===== config.mk =====
export PLATFORM = asap7
export DESIGN_NAME = async_fifo_rd_ctrl
export DESIGN_NICKNAME = d
export VERILOG_FILES = /design/src/rtl/async_fifo_pkg.sv /design/src/rtl/gray_to_binary.sv /design/src/rtl/async_fifo_rd_ctrl.sv
export SDC_FILE = /design/constraint.sdc
export NUM_CORES = 1
export LEC_CHECK = 0
export ABC_CLOCK_PERIOD_IN_PS = 290
export BUFFER_PORTS_ARGS = -buffer_cell BUFx4_ASAP7_75t_R
export CORE_MARGIN = 1.2
export CORE_UTILIZATION = 50
export CORNER = BC
export CTS_CLUSTER_SIZE = 40
export DETAILED_ROUTE_END_ITERATION = 10
export GPL_ROUTABILITY_DRIVEN = 0
export PLACE_DENSITY = 0.79
export SYNTH_ARGS = -nofsm -noshare
export SYNTH_HDL_FRONTEND = slang
export SYNTH_HIERARCHICAL = 1
export SYNTH_MINIMUM_KEEP_SIZE = 0
export SYNTH_SLANG_ARGS = --single-unit

===== constraint.sdc =====
# times in ps, capacitances in fF
create_clock -name clk_diff -period 290 [get_ports clk_diff]
set_input_delay 29 -clock clk_diff [delete_from_list [all_inputs] [get_ports clk_diff]]
set_output_delay 29 -clock clk_diff [all_outputs]
set_load 0.5 [all_outputs]

===== src/rtl/async_fifo_pkg.sv =====
// Shared types and Gray-code helpers for the dual-clock FIFO pointer logic.
// Both the read and write side controllers import this package.
package async_fifo_pkg;

  localparam int MAX_LENGTH = 32;

  typedef logic [MAX_LENGTH-1:0] ptr_word_t;

  typedef struct packed {
    logic empty;
    logic almost_empty;
    logic underflow;
    logic overrun_err;
  } fifo_rd_status_t;

  localparam fifo_rd_status_t RD_STATUS_RESET = '{
    empty:        1'b1,
    almost_empty: 1'b1,
    underflow:    1'b0,
    overrun_err:  1'b0
  };

  function automatic ptr_word_t width_mask(input int length);
    if (length >= MAX_LENGTH) return '1;
    return (ptr_word_t'(1) << length) - ptr_word_t'(1);
  endfunction

  // g = b ^ (b >> 1), limited to the low 'length' bits.
  function automatic ptr_word_t bin2gray(input ptr_word_t b, input int length);
    ptr_word_t bm;
    bm = b & width_mask(length);
    return bm ^ (bm >> 1);
  endfunction

  // Each binary bit is the XOR of its Gray bit and every Gray bit above it.
  function automatic ptr_word_t gray2bin(input ptr_word_t g, input int length);
    ptr_word_t gm;
    ptr_word_t b;
    gm = g & width_mask(length);
    b  = '0;
    for (int i = 0; i < MAX_LENGTH; i++) begin
      b[i] = ^(gm >> i);
    end
    return b;
  endfunction

endpackage


===== src/rtl/gray_to_binary.sv =====
// Combinational Gray-to-binary decoder, shared by the read and write side
// pointer controllers to interpret the pointer synchronized from the other side.
module gray_to_binary #(
  parameter int LENGTH = 8
) (
  input  logic [LENGTH-1:0] gray_i,
  output logic [LENGTH-1:0] bin_o
);

  // A flat reduction per bit keeps the decoder free of bit-to-bit feedback
  // within one vector, so it stays a pure tree of XORs.
  for (genvar i = 0; i < LENGTH; i++) begin : g_bit
    assign bin_o[i] = ^gray_i[LENGTH-1:i];
  end

endmodule


===== src/rtl/async_fifo_rd_ctrl.sv =====
// Read-side pointer and flag controller of a dual-clock FIFO (clk_diff domain):
// owns the read pointer, drives the RAM read port and derives empty/level flags.
module async_fifo_rd_ctrl
  import async_fifo_pkg::*;
#(
  parameter int LENGTH          = 8,
  parameter int ALMOST_EMPTY_TH = 2
) (
  input  logic              clk_diff,
  input  logic              reset_diff,
  input  logic [LENGTH-1:0] wr_gray_synced,
  input  logic              rd_en,
  output logic              rd_accept,
  output logic              mem_rd_en,
  output logic [LENGTH-2:0] mem_rd_addr,
  output logic              data_valid,
  output logic [LENGTH-1:0] rd_gray,
  output logic              empty,
  output logic              almost_empty,
  output logic [LENGTH-1:0] level,
  output logic              underflow,
  output logic              overrun_err
);

  localparam logic [LENGTH-1:0] DEPTH_L = {1'b1, {(LENGTH-1){1'b0}}};
  localparam logic [LENGTH-1:0] TH_L    = LENGTH'(ALMOST_EMPTY_TH);

  logic [LENGTH-1:0] wr_bin;

  logic [LENGTH-1:0] rd_bin_q,     rd_bin_d;
  logic [LENGTH-1:0] rd_gray_q,    rd_gray_d;
  logic [LENGTH-1:0] level_q,      level_d;
  logic              data_valid_q, data_valid_d;
  fifo_rd_status_t   status_q,     status_d;

  gray_to_binary #(
    .LENGTH (LENGTH)
  ) u_wr_decode (
    .gray_i (wr_gray_synced),
    .bin_o  (wr_bin)
  );

  // The pop is gated by the registered empty flag only, so a pop in this
  // cycle is already folded into the level that empty will be built from.
  always_comb begin
    // NOTE: every always_comb target gets a value before any other statement,
    // so no path can leave one unassigned and infer a latch.
    rd_bin_d     = rd_bin_q;
    rd_gray_d    = rd_gray_q;
    level_d      = level_q;
    data_valid_d = 1'b0;
    status_d     = status_q;
    rd_accept    = rd_en & ~status_q.empty;

    rd_bin_d     = rd_bin_q + {{(LENGTH-1){1'b0}}, rd_accept};
    rd_gray_d    = LENGTH'(bin2gray(ptr_word_t'(rd_bin_d), LENGTH));
    level_d      = wr_bin - rd_bin_d;
    data_valid_d = rd_accept;

    // Corrupt synchronization is flagged but the raw difference still drives
    // the flags, so the symptom stays visible rather than being masked.
    status_d.empty        = (level_d == '0);
    status_d.almost_empty = (level_d <= TH_L);
    status_d.underflow    = rd_en & status_q.empty;
    status_d.overrun_err  = status_q.overrun_err | (level_d > DEPTH_L);
  end

  always_ff @(posedge clk_diff) begin
    // NOTE: sequential state uses non-blocking assignments so every register
    // samples the values from before this clock edge, whatever the order.
    if (reset_diff) begin
      rd_bin_q     <= '0;
      rd_gray_q    <= '0;
      level_q      <= '0;
      data_valid_q <= 1'b0;
      status_q     <= RD_STATUS_RESET;
    end else begin
      rd_bin_q     <= rd_bin_d;
      rd_gray_q    <= rd_gray_d;
      level_q      <= level_d;
      data_valid_q <= data_valid_d;
      status_q     <= status_d;
    end
  end

  assign mem_rd_en    = rd_accept;
  assign mem_rd_addr  = rd_bin_q[LENGTH-2:0];
  assign data_valid   = data_valid_q;
  assign rd_gray      = rd_gray_q;
  assign level        = level_q;
  assign empty        = status_q.empty;
  assign almost_empty = status_q.almost_empty;
  assign underflow    = status_q.underflow;
  assign overrun_err  = status_q.overrun_err;

endmodule

### Yosys cells after proc, flatten, opt, wreduce, memory -nomap -nowiden

Index checks and enable logic that the tools add are counted.

| cells by class | value |
|---|---|
| div/mod/pow operators | 0 |
| order comparisons | 2 |
| bitwise gates (word level) | 5 |
| reduce and logical (&&, ||, !) cells | 8 |
| shift-type cells | 0 |
| $mul | 0 |
| add/subtract/negate cells | 2 |
| eq/ne operators | 0 |
| mux-type cells | 0 |

Operator list:

| kind | count |
|---|---|
| adder 8 x 1 -> 8 bit | 1 |
| greater-than comparator 8 bit (second input constant) | 1 |
| less-or-equal comparator 8 x 2 -> 1 bit (second input constant) | 1 |
| logical NOT 8 bit | 1 |
| XOR reduction 8 bit | 1 |
| subtractor 8 bit | 1 |
| XOR 8 x 7 -> 8 bit | 1 |
| XOR reduction 7 bit | 1 |
| XOR reduction 6 bit | 1 |
| XOR reduction 5 bit | 1 |
| XOR reduction 4 bit | 1 |
| XOR reduction 3 bit | 1 |
| AND 1 bit | 2 |
| XOR reduction 2 bit | 1 |
| inverter 1 bit | 1 |
| bitwise OR 1 bit | 1 |

| storage, ports and cells | value |
|---|---|
| latch bits | 0 |
| register bits | 29 |
| RAM bits | 0 |
| memories | 0 |
| output and inout port bits | 30 |
| memory bits (read-only) | 0 |
| word-level logic and storage cells | 25 |

### Logic depth before layout (Yosys ltp)

Gate-level depths: netlist of run 1.

| depth | value |
|---|---|
| depth after elaboration | 6 |
| depth in mapped cells | 13 |
| depth with buffers taken out | 12 |

### Hierarchy

Netlist of run 1, hierarchy kept.

By module, submodules not included:

| module | instances | area each (µm²) | cells each | seq. area each (µm²) |
|---|---|---|---|---|
| async_fifo_rd_ctrl | 1 | 24.786 | 193 | 8.165 |
| gray_to_binary | 1 | 2.172 | 15 | 0.000 |

### Worst setup path after synthesis of run 1

Ideal clock, no wire load.

| timing path | value |
|---|---|
| path type | input-to-reg |
| start | input wr_gray_synced[6] |
| end | register status_q (netlist bit almost_empty) |
| data required time | 274.8 ps |
| arrival | 281.3 ps |
| setup slack | -6.5 ps |
| cell stages on the path | 12 |
| path through | XNOR2x1 > XNOR2x2 > XNOR2x1 > OR2x2 > FAx1 > INVx1 > MAJx2 > MAJx2 > AO221x1 > XNOR2x1 > AND4x1 > AO31x2 |

| on the way | value |
|---|---|
| longest elaborated chain between the ends | 3 |
| elaborated cells between the ends (all ways) | 9 |
| classes of those cells | add/sub: 1; order compare: 1; reduce/logical: 7 |

Ends and longest elaborated chain:

| item | line | RTL |
|---|---|---|
| from (decl) | async_fifo_rd_ctrl.sv:11 | `input logic [LENGTH-1:0] wr_gray_synced,` |
| XOR reduction 8 bit | gray_to_binary.sv:13 | `assign bin_o[i] = ^gray_i[LENGTH-1:i];` |
| via wr_bin[0] | async_fifo_rd_ctrl.sv:28 | `logic [LENGTH-1:0] wr_bin;` |
| subtractor 8 bit | async_fifo_rd_ctrl.sv:57 | `level_d = wr_bin - rd_bin_d;` |
| less-or-equal comparator 8 x 2 -> 1 bit | async_fifo_rd_ctrl.sv:63 | `status_d.almost_empty = (level_d <= TH_L);` |
| to (signal assigned) | async_fifo_rd_ctrl.sv:82 | `status_q <= status_d;` |
| to (decl) | async_fifo_rd_ctrl.sv:34 | `fifo_rd_status_t status_q, status_d;` |

The timed path passes the listed nets, and every way through them passes these cells.
A chain may end at the register's enable or synchronous reset.

### Worst setup path in the final report of run 1

| timing path | value |
|---|---|
| start | register status_q (netlist bit empty) |
| end | register status_q (netlist bit almost_empty) |

| on the way | value |
|---|---|
| longest elaborated chain between the ends | 5 |

Ends and longest elaborated chain:

| item | line | RTL |
|---|---|---|
| inverter 1 bit | async_fifo_rd_ctrl.sv:53 | `rd_accept = rd_en & ~status_q.empty;` |
| AND 1 bit | async_fifo_rd_ctrl.sv:53 |  |
| adder 8 x 1 -> 8 bit | async_fifo_rd_ctrl.sv:55 | `rd_bin_d = rd_bin_q + {{(LENGTH-1){1'b0}}, rd_accept};` |
| subtractor 8 bit | async_fifo_rd_ctrl.sv:57 |  |
| less-or-equal comparator 8 x 2 -> 1 bit | async_fifo_rd_ctrl.sv:63 |  |

Every way passes these cells.

==> results of run 1 <==
==> power by group through the flow <==
stage,logic [mW],clock network (mW),registers [mW]
6_report,0.234,0.0568,0.176
5_1_grt,0.246,0.0610,0.176
4_1_cts,0.236,0.0577,0.175
3_5_place_dp,0.236,0,0.181
3_3_place_gp,0.234,0,0.181
2_1_floorplan,0.167,0,0.180
==> state kept, by name, summed over array words and instances (netlist names) <==
name	flops
level	8
rd_bin_q	8
rd_gray	7
almost_empty	1
data_valid	1
empty	1
overrun_err	1
underflow	1
==> kinds of logic (layout without fill, tap and decap cells) <==
group / after synthesis / count (layout) / synth area share (%)
xor+xnor: 32 / 32 / 19.6
simple gates: 60 / 60 / 21.9
flops: 28 / 28 / 30.3
buf+inv: 48 / 106 / 10.4
compound gates: 36 / 36 / 15.3
fa+ha+maj: 4 / 4 / 2.49
==> layer usage <==
metal | vias up | wire [um] | GRT usage, %
M7 | - | 0 | 0
M6 | 0 | 0 | 0
M5 | 0 | 18 | 2.26
M4 | 21 | 47 | 1.84
M3 | 95 | 203 | 11.7
M2 | 936 | 170 | 13.0
M1 | 753 | - | -
==> Yosys cell counts (all sizes together) <==
cell and number:
NAND2 7, OAI21 1, OR2 6, AND5 1, AO221 2, XNOR2 25, XOR2 7, AO21 10
AO33 1, AND4 3, OA31 1, OA21 10, AND3 4, FA 2, AO22 2, AO31 1
AOI21 2, OA211 5, INV 36, OR5 1, AND2 10, MAJ 2, NAND3 2, OR4 2
AO32 1, BUF 12, DFFHQN 28, NOR2 21, OR3 3
==> final cells by class <==
type / instances / area (um2)
Timing Repair Buffer: 67 / 6.50
Inverter: 36 / 1.72
Multi-Input combinational cell: 132 / 16.0
Fill cell: 281 / 17.0
Clock buffer: 3 / 0.219
Sequential cell: 28 / 8.18
Tap cell: 52 / 1.52
==> through the flow <==
| stage | hold slack (ps) | cells |
|---|---|---|
| floorplan | 29.0 | 208 |
| global placement | 45.5 | 315 |
| detailed placement | 45.7 | 315 |
| CTS | 6.60 | 318 |
| global route | 5.05 | 318 |
| finish | 6.70 | 318 |
==> timing repair <==
action,CTS,global route
hold buffers,0,0
resized for setup,0,1
endpoints found under the hold margin,0,0
endpoints found under the setup margin,0,2
==> worst paths after layout <==
| check | startpoint | to | slack [ps] | depth (start not counted) |
|---|---|---|---|---|
| worst max-delay path | empty | almost_empty | 9 | 12 |
| worst min-delay path | rd_en | underflow | 7 | 2 |
| worst max register to register | empty | almost_empty | 9 | 12 |
| worst min register to register | overrun_err | overrun_err | 47 | 2 |
==> run summary, run 1 <==
CP Class: register to register
Via density: 5.68
Clock power frac: 12.2%
All-layer global routing usage: 5.96%
Antenna viol nets, final: 0
Hold Crit Class: input port to register
Leak pwr: 23.7 nW
Period Utilization, post-route: 96.7%
Share of cells above drive strength 1: 52.3%
# DRC: 0
Largest cells by area after synthesis: DFFHQNx1, XNOR2x2, NOR2x1, XNOR2x1, INVx1
Buf/Inv on CP: 2
Area added between synthesis and finish: 26.6%
Syn Area/Cell: 0.130 um2
Sw Ratio: 31.5%
Worst EP arrival: 310 ps
Critical path peak fanout: 8
DR pass1 iterations: 2
DR iter-0 viols: 55
Worst-path cell with the longest stage delay: DFFHQNx1
CP startpoint kind: register
Commonest non-fill, non-tap cell in the layout: BUFx4
Post-CTS Setup Inserts: 0
Total of max-cap violations: 0
Pre-CTS WS: -22.4 ps
Initial Utilization: 52.7%
Nets: 281
Core Util, Final: 66.7%
Min cycle time layout: 281 ps
Total power: 0.467 mW
Synth Register Bits: 28
Final wirelength: 440 um
Final WS setup: 9.48 ps
Switching power: 0.147 mW
CTS clk-pin slew, worst paths: 33 ps
Comb pwr share: 50.2%
Mapped cell area: 27.0 um2
Drt wl/cell: 1.38 um
Fin. Hold Viols: 0
Die X: 9.74 um
Syn Inst Count: 208
Antenna cell count: 0
Cell breakdown of the critical path: NAND2x2, INVx6, XNOR2x2, OR2x2, FAx1, INVx1, MAJx2, MAJx2, AO221x1, XNOR2x1, AND4x1, AO31x2
Synth area leader: DFFHQNx1
Total negative slack: 0 ps
Die area: 94.9 um2
Clk buf depth: 2
Clk Latency, worst-skew pair: 38 ps
Top delay family on crit path: adder cells
Vias: 1805
H-tree depth: 1
Max-slew violation count: 0
DP Area: 33.9 um2
Global-route wire length before repair: 755 um
Number of global-route vias before repair: 1763
Buffers on Ports: 40
Seq/Total Area, Yosys: 30.3%
Net Count, Synth: 221
I/O Pins: 41
Final setup viols: 0
Clock Sinks: 28
Largest stage delay, worst path: 49 ps
Final Cell Area: 34.1 um2
Largest net degree at the start of global routing: 16
Die Y: 9.74 um
Pint: 0.320 mW
Final clock skew: 3.29 ps
Slew headroom: 74.9%
Root Driver: BUFx2
Fmax: 3560 MHz
Overflow after GRT: 0
TritonCTS Buffers: 3
RSZ-0062 raised after global routing: yes
Area share of the largest cell type after synthesis: 30.3%
Distinct cells, synth: 41
CTS tree: done
Sequential share of power: 37.6%
PwrDens: 13700 mW/mm2
Critical Path End Type: register
DP Wirelength: 382 um
Worst path required time: 320 ps
Commonest cells after routing, fill and taps aside: BUFx4, INVx1, DFFHQNx1, BUFx3, NOR2x1
Placeable Area: 51.2 um2
Synth warnings: 33
Slew of the pin with the lowest slew margin: 80.3 ps
Status: complete, no violations
Row cnt: 26
Max rail drop VDD: 3450 uV
Most frequent cell on the critical path: MAJx2
Note: power is estimated with default switching activity, not from simulation.
==> run 2: changes to the inputs <==
--- a/config.mk
+++ b/config.mk
@@ -5,15 +5,15 @@
 export SDC_FILE = /design/constraint.sdc
 export NUM_CORES = 1
 export LEC_CHECK = 0
-export ABC_CLOCK_PERIOD_IN_PS = 290
+export ABC_CLOCK_PERIOD_IN_PS = 310
 export BUFFER_PORTS_ARGS = -buffer_cell BUFx4_ASAP7_75t_R
 export CORE_MARGIN = 1.2
-export CORE_UTILIZATION = 50
+export CORE_UTILIZATION = 55
 export CORNER = BC
 export CTS_CLUSTER_SIZE = 40
 export DETAILED_ROUTE_END_ITERATION = 10
 export GPL_ROUTABILITY_DRIVEN = 0
-export PLACE_DENSITY = 0.79
+export PLACE_DENSITY = 0.82
 export SYNTH_ARGS = -nofsm -noshare
 export SYNTH_HDL_FRONTEND = slang
 export SYNTH_HIERARCHICAL = 1
==> constraint.sdc (replaced) <==
# times in ps, capacitances in fF
create_clock -name clk_diff -period 310 [get_ports clk_diff]
set_input_delay 31 -clock clk_diff [delete_from_list [all_inputs] [get_ports clk_diff]]
set_output_delay 31 -clock clk_diff [all_outputs]
set_load 0.5 [all_outputs]
==> run 2 against run 1 <==
Compared with the run above:
- clock skew increased by 0.67 ps
- critical endpoint unchanged
- count of clock-buffer cells in the layout unchanged
- sequential power decreased by 7%
- worst setup slack better by 9.2 ps
- non-clock buffer count fell by 12
- routed wire length decreased by 1.6%
==> run summary, run 2 (synthesis gave the netlist of run 1 again) <==
Status: complete, no violations
DR pass1 iterations: 3
RSZ-0062 raised after global routing: no
Max rail drop VDD: 2740 uV
Sequential share of power: 37.8%
Clk buf depth: 2
Buffers on Ports: 40
Post-CTS Setup Inserts: 0
Max-slew violation count: 0
Clock power frac: 13.3%
Slew headroom: 75.1%
DP Area: 32.7 um2
Total negative slack: 0 ps
Min cycle time layout: 291 ps
# hold bufs at CTS: 0
Leak pwr: 22.4 nW
Commonest cells after routing, fill and taps aside: BUFx4, INVx1, DFFHQNx1, NOR2x1
Largest net degree at the start of global routing: 17
Largest stage delay, worst path: 57 ps
Slew of the pin with the lowest slew margin: 79.8 ps
Post-CTS sizing: 0
Period Utilization, post-route: 94.0%
Clock Sinks: 28
Root Driver: BUFx2
CTS clk-pin slew, worst paths: 36 ps
Commonest non-fill, non-tap cell in the layout: BUFx4
Placeable Area: 46.7 um2
Hold path endpoint: underflow
Antenna cell count: 0
Worst path required time: 340 ps
Final clock skew: 3.95 ps
Switching power: 0.139 mW
Worst r2r src: rd_bin_q[0]
Row cnt: 25
Fmax: 3430 MHz
# DRC: 0
I/O Pins: 41
Sw Ratio: 32.0%
Cell breakdown of the critical path: INVx1, XNOR2x2, OR2x2, FAx1, INVx1, MAJx2, MAJx2, AO221x1, XNOR2x1, AND4x1, AO31x2
Critical path peak fanout: 7
R2R setup slack: 19 ps
FF-to-FF End: almost_empty
DP Wirelength: 370 um
Worst Hold Launch: rd_en
Total of max-cap violations: 0
Comb pwr share: 48.9%
PwrDens: 13200 mW/mm2
Via density: 5.75
Vias: 1753
Fin. Hold Viols: 0
WHS Path Cells: 2
Die X: 9.40 um
Reg2Reg Depth: 11
Pint: 0.296 mW
Final Cell Area: 33.0 um2
TritonCTS Buffers: 3
Core Util, Final: 70.8%
Worst-path cell with the longest stage delay: DFFHQNx1
Die area: 88.4 um2
DR iter-0 viols: 60
Critical Path End Type: register
Overflow after GRT: 0
Global-route wire length before repair: 718 um
All-layer global routing usage: 6.26%
H-tree depth: 1
CTS tree: done
Initial Utilization: 57.8%
Final setup viols: 0
Drt wl/cell: 1.42 um
Hold Crit Class: input port to register
Worst EP arrival: 322 ps
CP Class: register to register
Nets: 269
Clk Latency, worst-skew pair: 39 ps
Area added between synthesis and finish: 22.5%
Antenna viol nets, final: 0
Die Y: 9.40 um
Number of global-route vias before repair: 1658
Share of cells above drive strength 1: 49.8%
CP startpoint kind: register
Final wirelength: 433 um
-- run 2: worst max-delay path by stage --
stage | depth (start not counted) | slack [ps] | startpoint | endpoint
6_report | 11 | 19 | rd_bin_q[0] | almost_empty
5_1_grt | 11 | 8 | rd_bin_q[0] | almost_empty
4_1_cts | 11 | 18 | rd_bin_q[0] | almost_empty
3_5_place_dp | 13 | -9 | wr_gray_synced[7] | overrun_err
3_3_place_gp | 13 | -5 | wr_gray_synced[7] | overrun_err
2_1_floorplan | 12 | 12 | wr_gray_synced[6] | almost_empty
-- run 2: critical path, delay by kind of cell, from the launching register on --
| family | cells | cell delay [ps] |
|---|---|---|
| fa+ha+maj | 3 | 60 |
| flops | 1 | 57 |
| xor+xnor | 2 | 49 |
| simple gates | 2 | 45 |
| compound gates | 2 | 40 |
| buf+inv | 2 | 31 |
-- run 2: power by group through the flow --
stage	Combinational (mW)	Sequential, mW	Clock, mW
floorplan	0.156	0.169	0
global placement	0.213	0.170	0
detailed placement	0.214	0.170	0
CTS	0.214	0.165	0.0595
global route	0.223	0.165	0.0617
finish	0.213	0.164	0.0579
-- run 2: routing by layer --
metal / GRT usage (%) / vias to the layer above / routed length (um)
M7: 0 / - / 0
M1: - / 732 / -
M3: 12.5 / 90 / 204
M5: 2.36 / 0 / 20
M4: 1.71 / 23 / 37
M2: 13.8 / 908 / 171
M6: 0 / 0 / 0
-- run 2: final cells by class --
type                    count  area, um2
clock buffers               3      0.219
well taps                  50       1.46
repair buffers             55       5.39
multi-input cells         132       16.0
clock inverters             1     0.0729
flip-flops and latches     28       8.16
fillers                   248       13.6
inverters                  36       1.72
-- run 2: stage by stage --
stage	worst slack [ps]	hold WS [ps]	std cells	total power [mW]
global placement	-5.41	45.6	301	0.382
finish	18.6	7.61	305	0.435
floorplan	11.5	31.0	208	0.325
CTS	18.4	6.54	305	0.438
detailed placement	-9.37	46.2	301	0.384
global route	7.56	6.02	305	0.450
==> run 3: changes to the inputs <==
--- a/config.mk
+++ b/config.mk
@@ -5,15 +5,16 @@
 export SDC_FILE = /design/constraint.sdc
 export NUM_CORES = 1
 export LEC_CHECK = 0
+export ABC_AREA = 1
 export ABC_CLOCK_PERIOD_IN_PS = 310
 export BUFFER_PORTS_ARGS = -buffer_cell BUFx4_ASAP7_75t_R
 export CORE_MARGIN = 1.2
-export CORE_UTILIZATION = 55
+export CORE_UTILIZATION = 40
 export CORNER = BC
 export CTS_CLUSTER_SIZE = 40
 export DETAILED_ROUTE_END_ITERATION = 10
 export GPL_ROUTABILITY_DRIVEN = 0
-export PLACE_DENSITY = 0.82
+export PLACE_DENSITY = 0.64
 export SYNTH_ARGS = -nofsm -noshare
 export SYNTH_HDL_FRONTEND = slang
 export SYNTH_HIERARCHICAL = 1
==> run 3 against run 2 <==
Compared with the run above:
- area after synthesis grew 13%
- flip-flop and latch count unchanged
- total power rose by 4.0%
- count of clock-buffer cells in the layout up 1
- sequential share of layout area fell by 2.6 points
- global-route usage down 1.1 points
- first-iteration DRC count is 63% lower
- clock skew fell by 0.43 ps
- cell area is 12% higher
- sequential power fell by 3%
- non-clock buffer count fell by 6
==> run summary, run 3 <==
Async set or reset register ratio after synthesis: 0%
Largest net degree at the start of global routing: 16
Final WS setup: 26.4 ps
Initial Utilization: 42.2%
Syn Inst Count: 247
Slew of the pin with the lowest slew margin: 99.0 ps
Fin. Hold Viols: 0
Synth warnings: 33
Final setup viols: 0
Commonest cells after routing, fill and taps aside: INVx1, BUFx4, DFFHQNx1, NAND2x1, NOR2x1
Number of global-route vias before repair: 1907
Status: complete, no violations
Main synth FF type: DFFHQNx1
Top post-synthesis cells by count: INVx1, DFFHQNx1, NAND2x1
CP startpoint kind: register
I/O Pins: 41
Synth Register Bits: 28
Final clock skew: 3.52 ps
Final wirelength: 484 um
Worst EP arrival: 311 ps
Max-slew violation count: 0
Leak pwr: 23.4 nW
# DRC: 0
Vias: 1888
Placed insts: 350
Die area: 124 um2
TritonCTS Buffers: 3
All-layer global routing usage: 5.12%
Most instantiated library cell after synthesis: INVx1
Clk Latency, worst-skew pair: 39 ps
Fmax: 3530 MHz
Worst setup path endpoint: almost_empty
Slew headroom: 69.1%
Sequential share of power: 35.2%
Placeable Area: 72.3 um2
Via density: 5.33
Clk buf depth: 2
Max rail drop VDD: 3110 uV
Total negative slack: 0 ps
Antenna cell count: 0
Share of cells above drive strength 1: 36.0%
Synth area leader: DFFHQNx1
Area share of the largest cell type after synthesis: 26.8%
WHS Path Cells: 2
Global-route wire length before repair: 828 um
Worst r2r src: rd_bin_q[0]
CTS clk-pin slew, worst paths: 36 ps
Switching power: 0.169 mW
Die Y: 11.1 um
Net Count, Synth: 260
Total of max-cap violations: 0
Drt wl/cell: 1.37 um
Mapped cell area: 30.5 um2
Reg2Reg Depth: 16
Overflow after GRT: 0
H-tree depth: 1
DR iter-0 viols: 22
Comb pwr share: 50.8%
Row cnt: 31
R2R setup slack: 26 ps
RSZ-0062 raised after global routing: no
Distinct cells, synth: 25
Pre-CTS WS: 3.60 ps
Syn Area/Cell: 0.124 um2
Post-CTS sizing: 0
Antenna viol nets, final: 0
Commonest non-fill, non-tap cell in the layout: INVx1
Clock power frac: 14.1%
Total power: 0.452 mW
Post-CTS Setup Inserts: 0
Largest cells by area after synthesis: DFFHQNx1, XOR2x2, OAI21x1, AOI21x1, NAND2x1
Buffers on Ports: 40
Die X: 11.1 um
Seq/Total Area, Yosys: 26.8%
Area added between synthesis and finish: 21.0%
Core Util, Final: 51.1%
# hold bufs at CTS: 0
Fin cells: 354
PwrDens: 12200 mW/mm2
CTS tree: done
Nets: 306
Sw Ratio: 37.4%
Period Utilization, post-route: 91.5%
Min cycle time layout: 284 ps
Clock Sinks: 28
DP Wirelength: 424 um
Critical path peak fanout: 5
CP Class: register to register
Root Driver: BUFx2
Hold Crit Class: input port to register
Worst path required time: 337 ps
FF-to-FF End: almost_empty
Pint: 0.283 mW
Critical path origin: rd_bin_q[0]
Critical Path End Type: register
DR pass1 iterations: 3
run 3: power by group through the flow:
stage | registers, mW | logic [mW] | clock network [mW]
global route | 0.160 | 0.241 | 0.0689
global placement | 0.164 | 0.231 | 0
finish | 0.159 | 0.230 | 0.0636
floorplan | 0.165 | 0.181 | 0
CTS | 0.159 | 0.232 | 0.0657
detailed placement | 0.164 | 0.232 | 0
run 3: cell type report:
cell class / instances / area, um2
fillers: 397 / 35.4
multi-input cells: 159 / 19.4
flip-flops and latches: 28 / 8.16
repair buffers: 49 / 4.87
inverters: 52 / 2.36
well taps: 62 / 1.81
clock buffers: 4 / 0.335
run 3: worst min-delay path by stage:
stage	slack (ps)	from	endpoint
6_report	9	rd_en	underflow
3_5_place_dp	42	rd_bin_q[7]	rd_gray[6]
2_1_floorplan	32	rd_en	underflow
4_1_cts	8	rd_en	underflow
5_1_grt	8	rd_en	underflow
3_3_place_gp	41	rd_bin_q[7]	rd_gray[6]
run 3: metal layers:
layer / global-route usage, % / part of all wire (%) / wire (um)
M2: 11.3 / 41 / 200
M3: 10.2 / 48 / 231
M4: 1.79 / 7.2 / 35
M5: 1.58 / 3.3 / 16
M6: 0 / 0 / 0
M7: 0 / 0 / 0
run 3: through the flow:
stage	hold WS, ps	instance area (um2)
after floorplan	31.6	30.5
after global placement	41.3	36.6
after detailed placement	41.8	36.6
after CTS	8.25	36.9
after global routing	7.65	36.9
final	9.11	36.9
run 3: critical path, stage by stage (launching register included):
cell and delay, ps:
DFFHQNx1 54, INVx2 15, NAND3x2 16, NAND2x1 21, NOR2x1 10, INVx1 13, FAx1 23, BUFx3 21
INVx1 8, OAI21x1 9, AOI21x1 13, NAND2x1 9, OAI21x1 13, NAND2x1 15, AOI21x1 11, NAND2x1 8
OAI21x1 9
run 3: logic make-up after synthesis:
group	count (synthesis)	share of synthesized area, %
compound gates	51	19.0
buf+inv	60	9.70
xor+xnor	25	13.4
simple gates	79	29.0
flops	28	26.8
fa+ha+maj	4	2.20
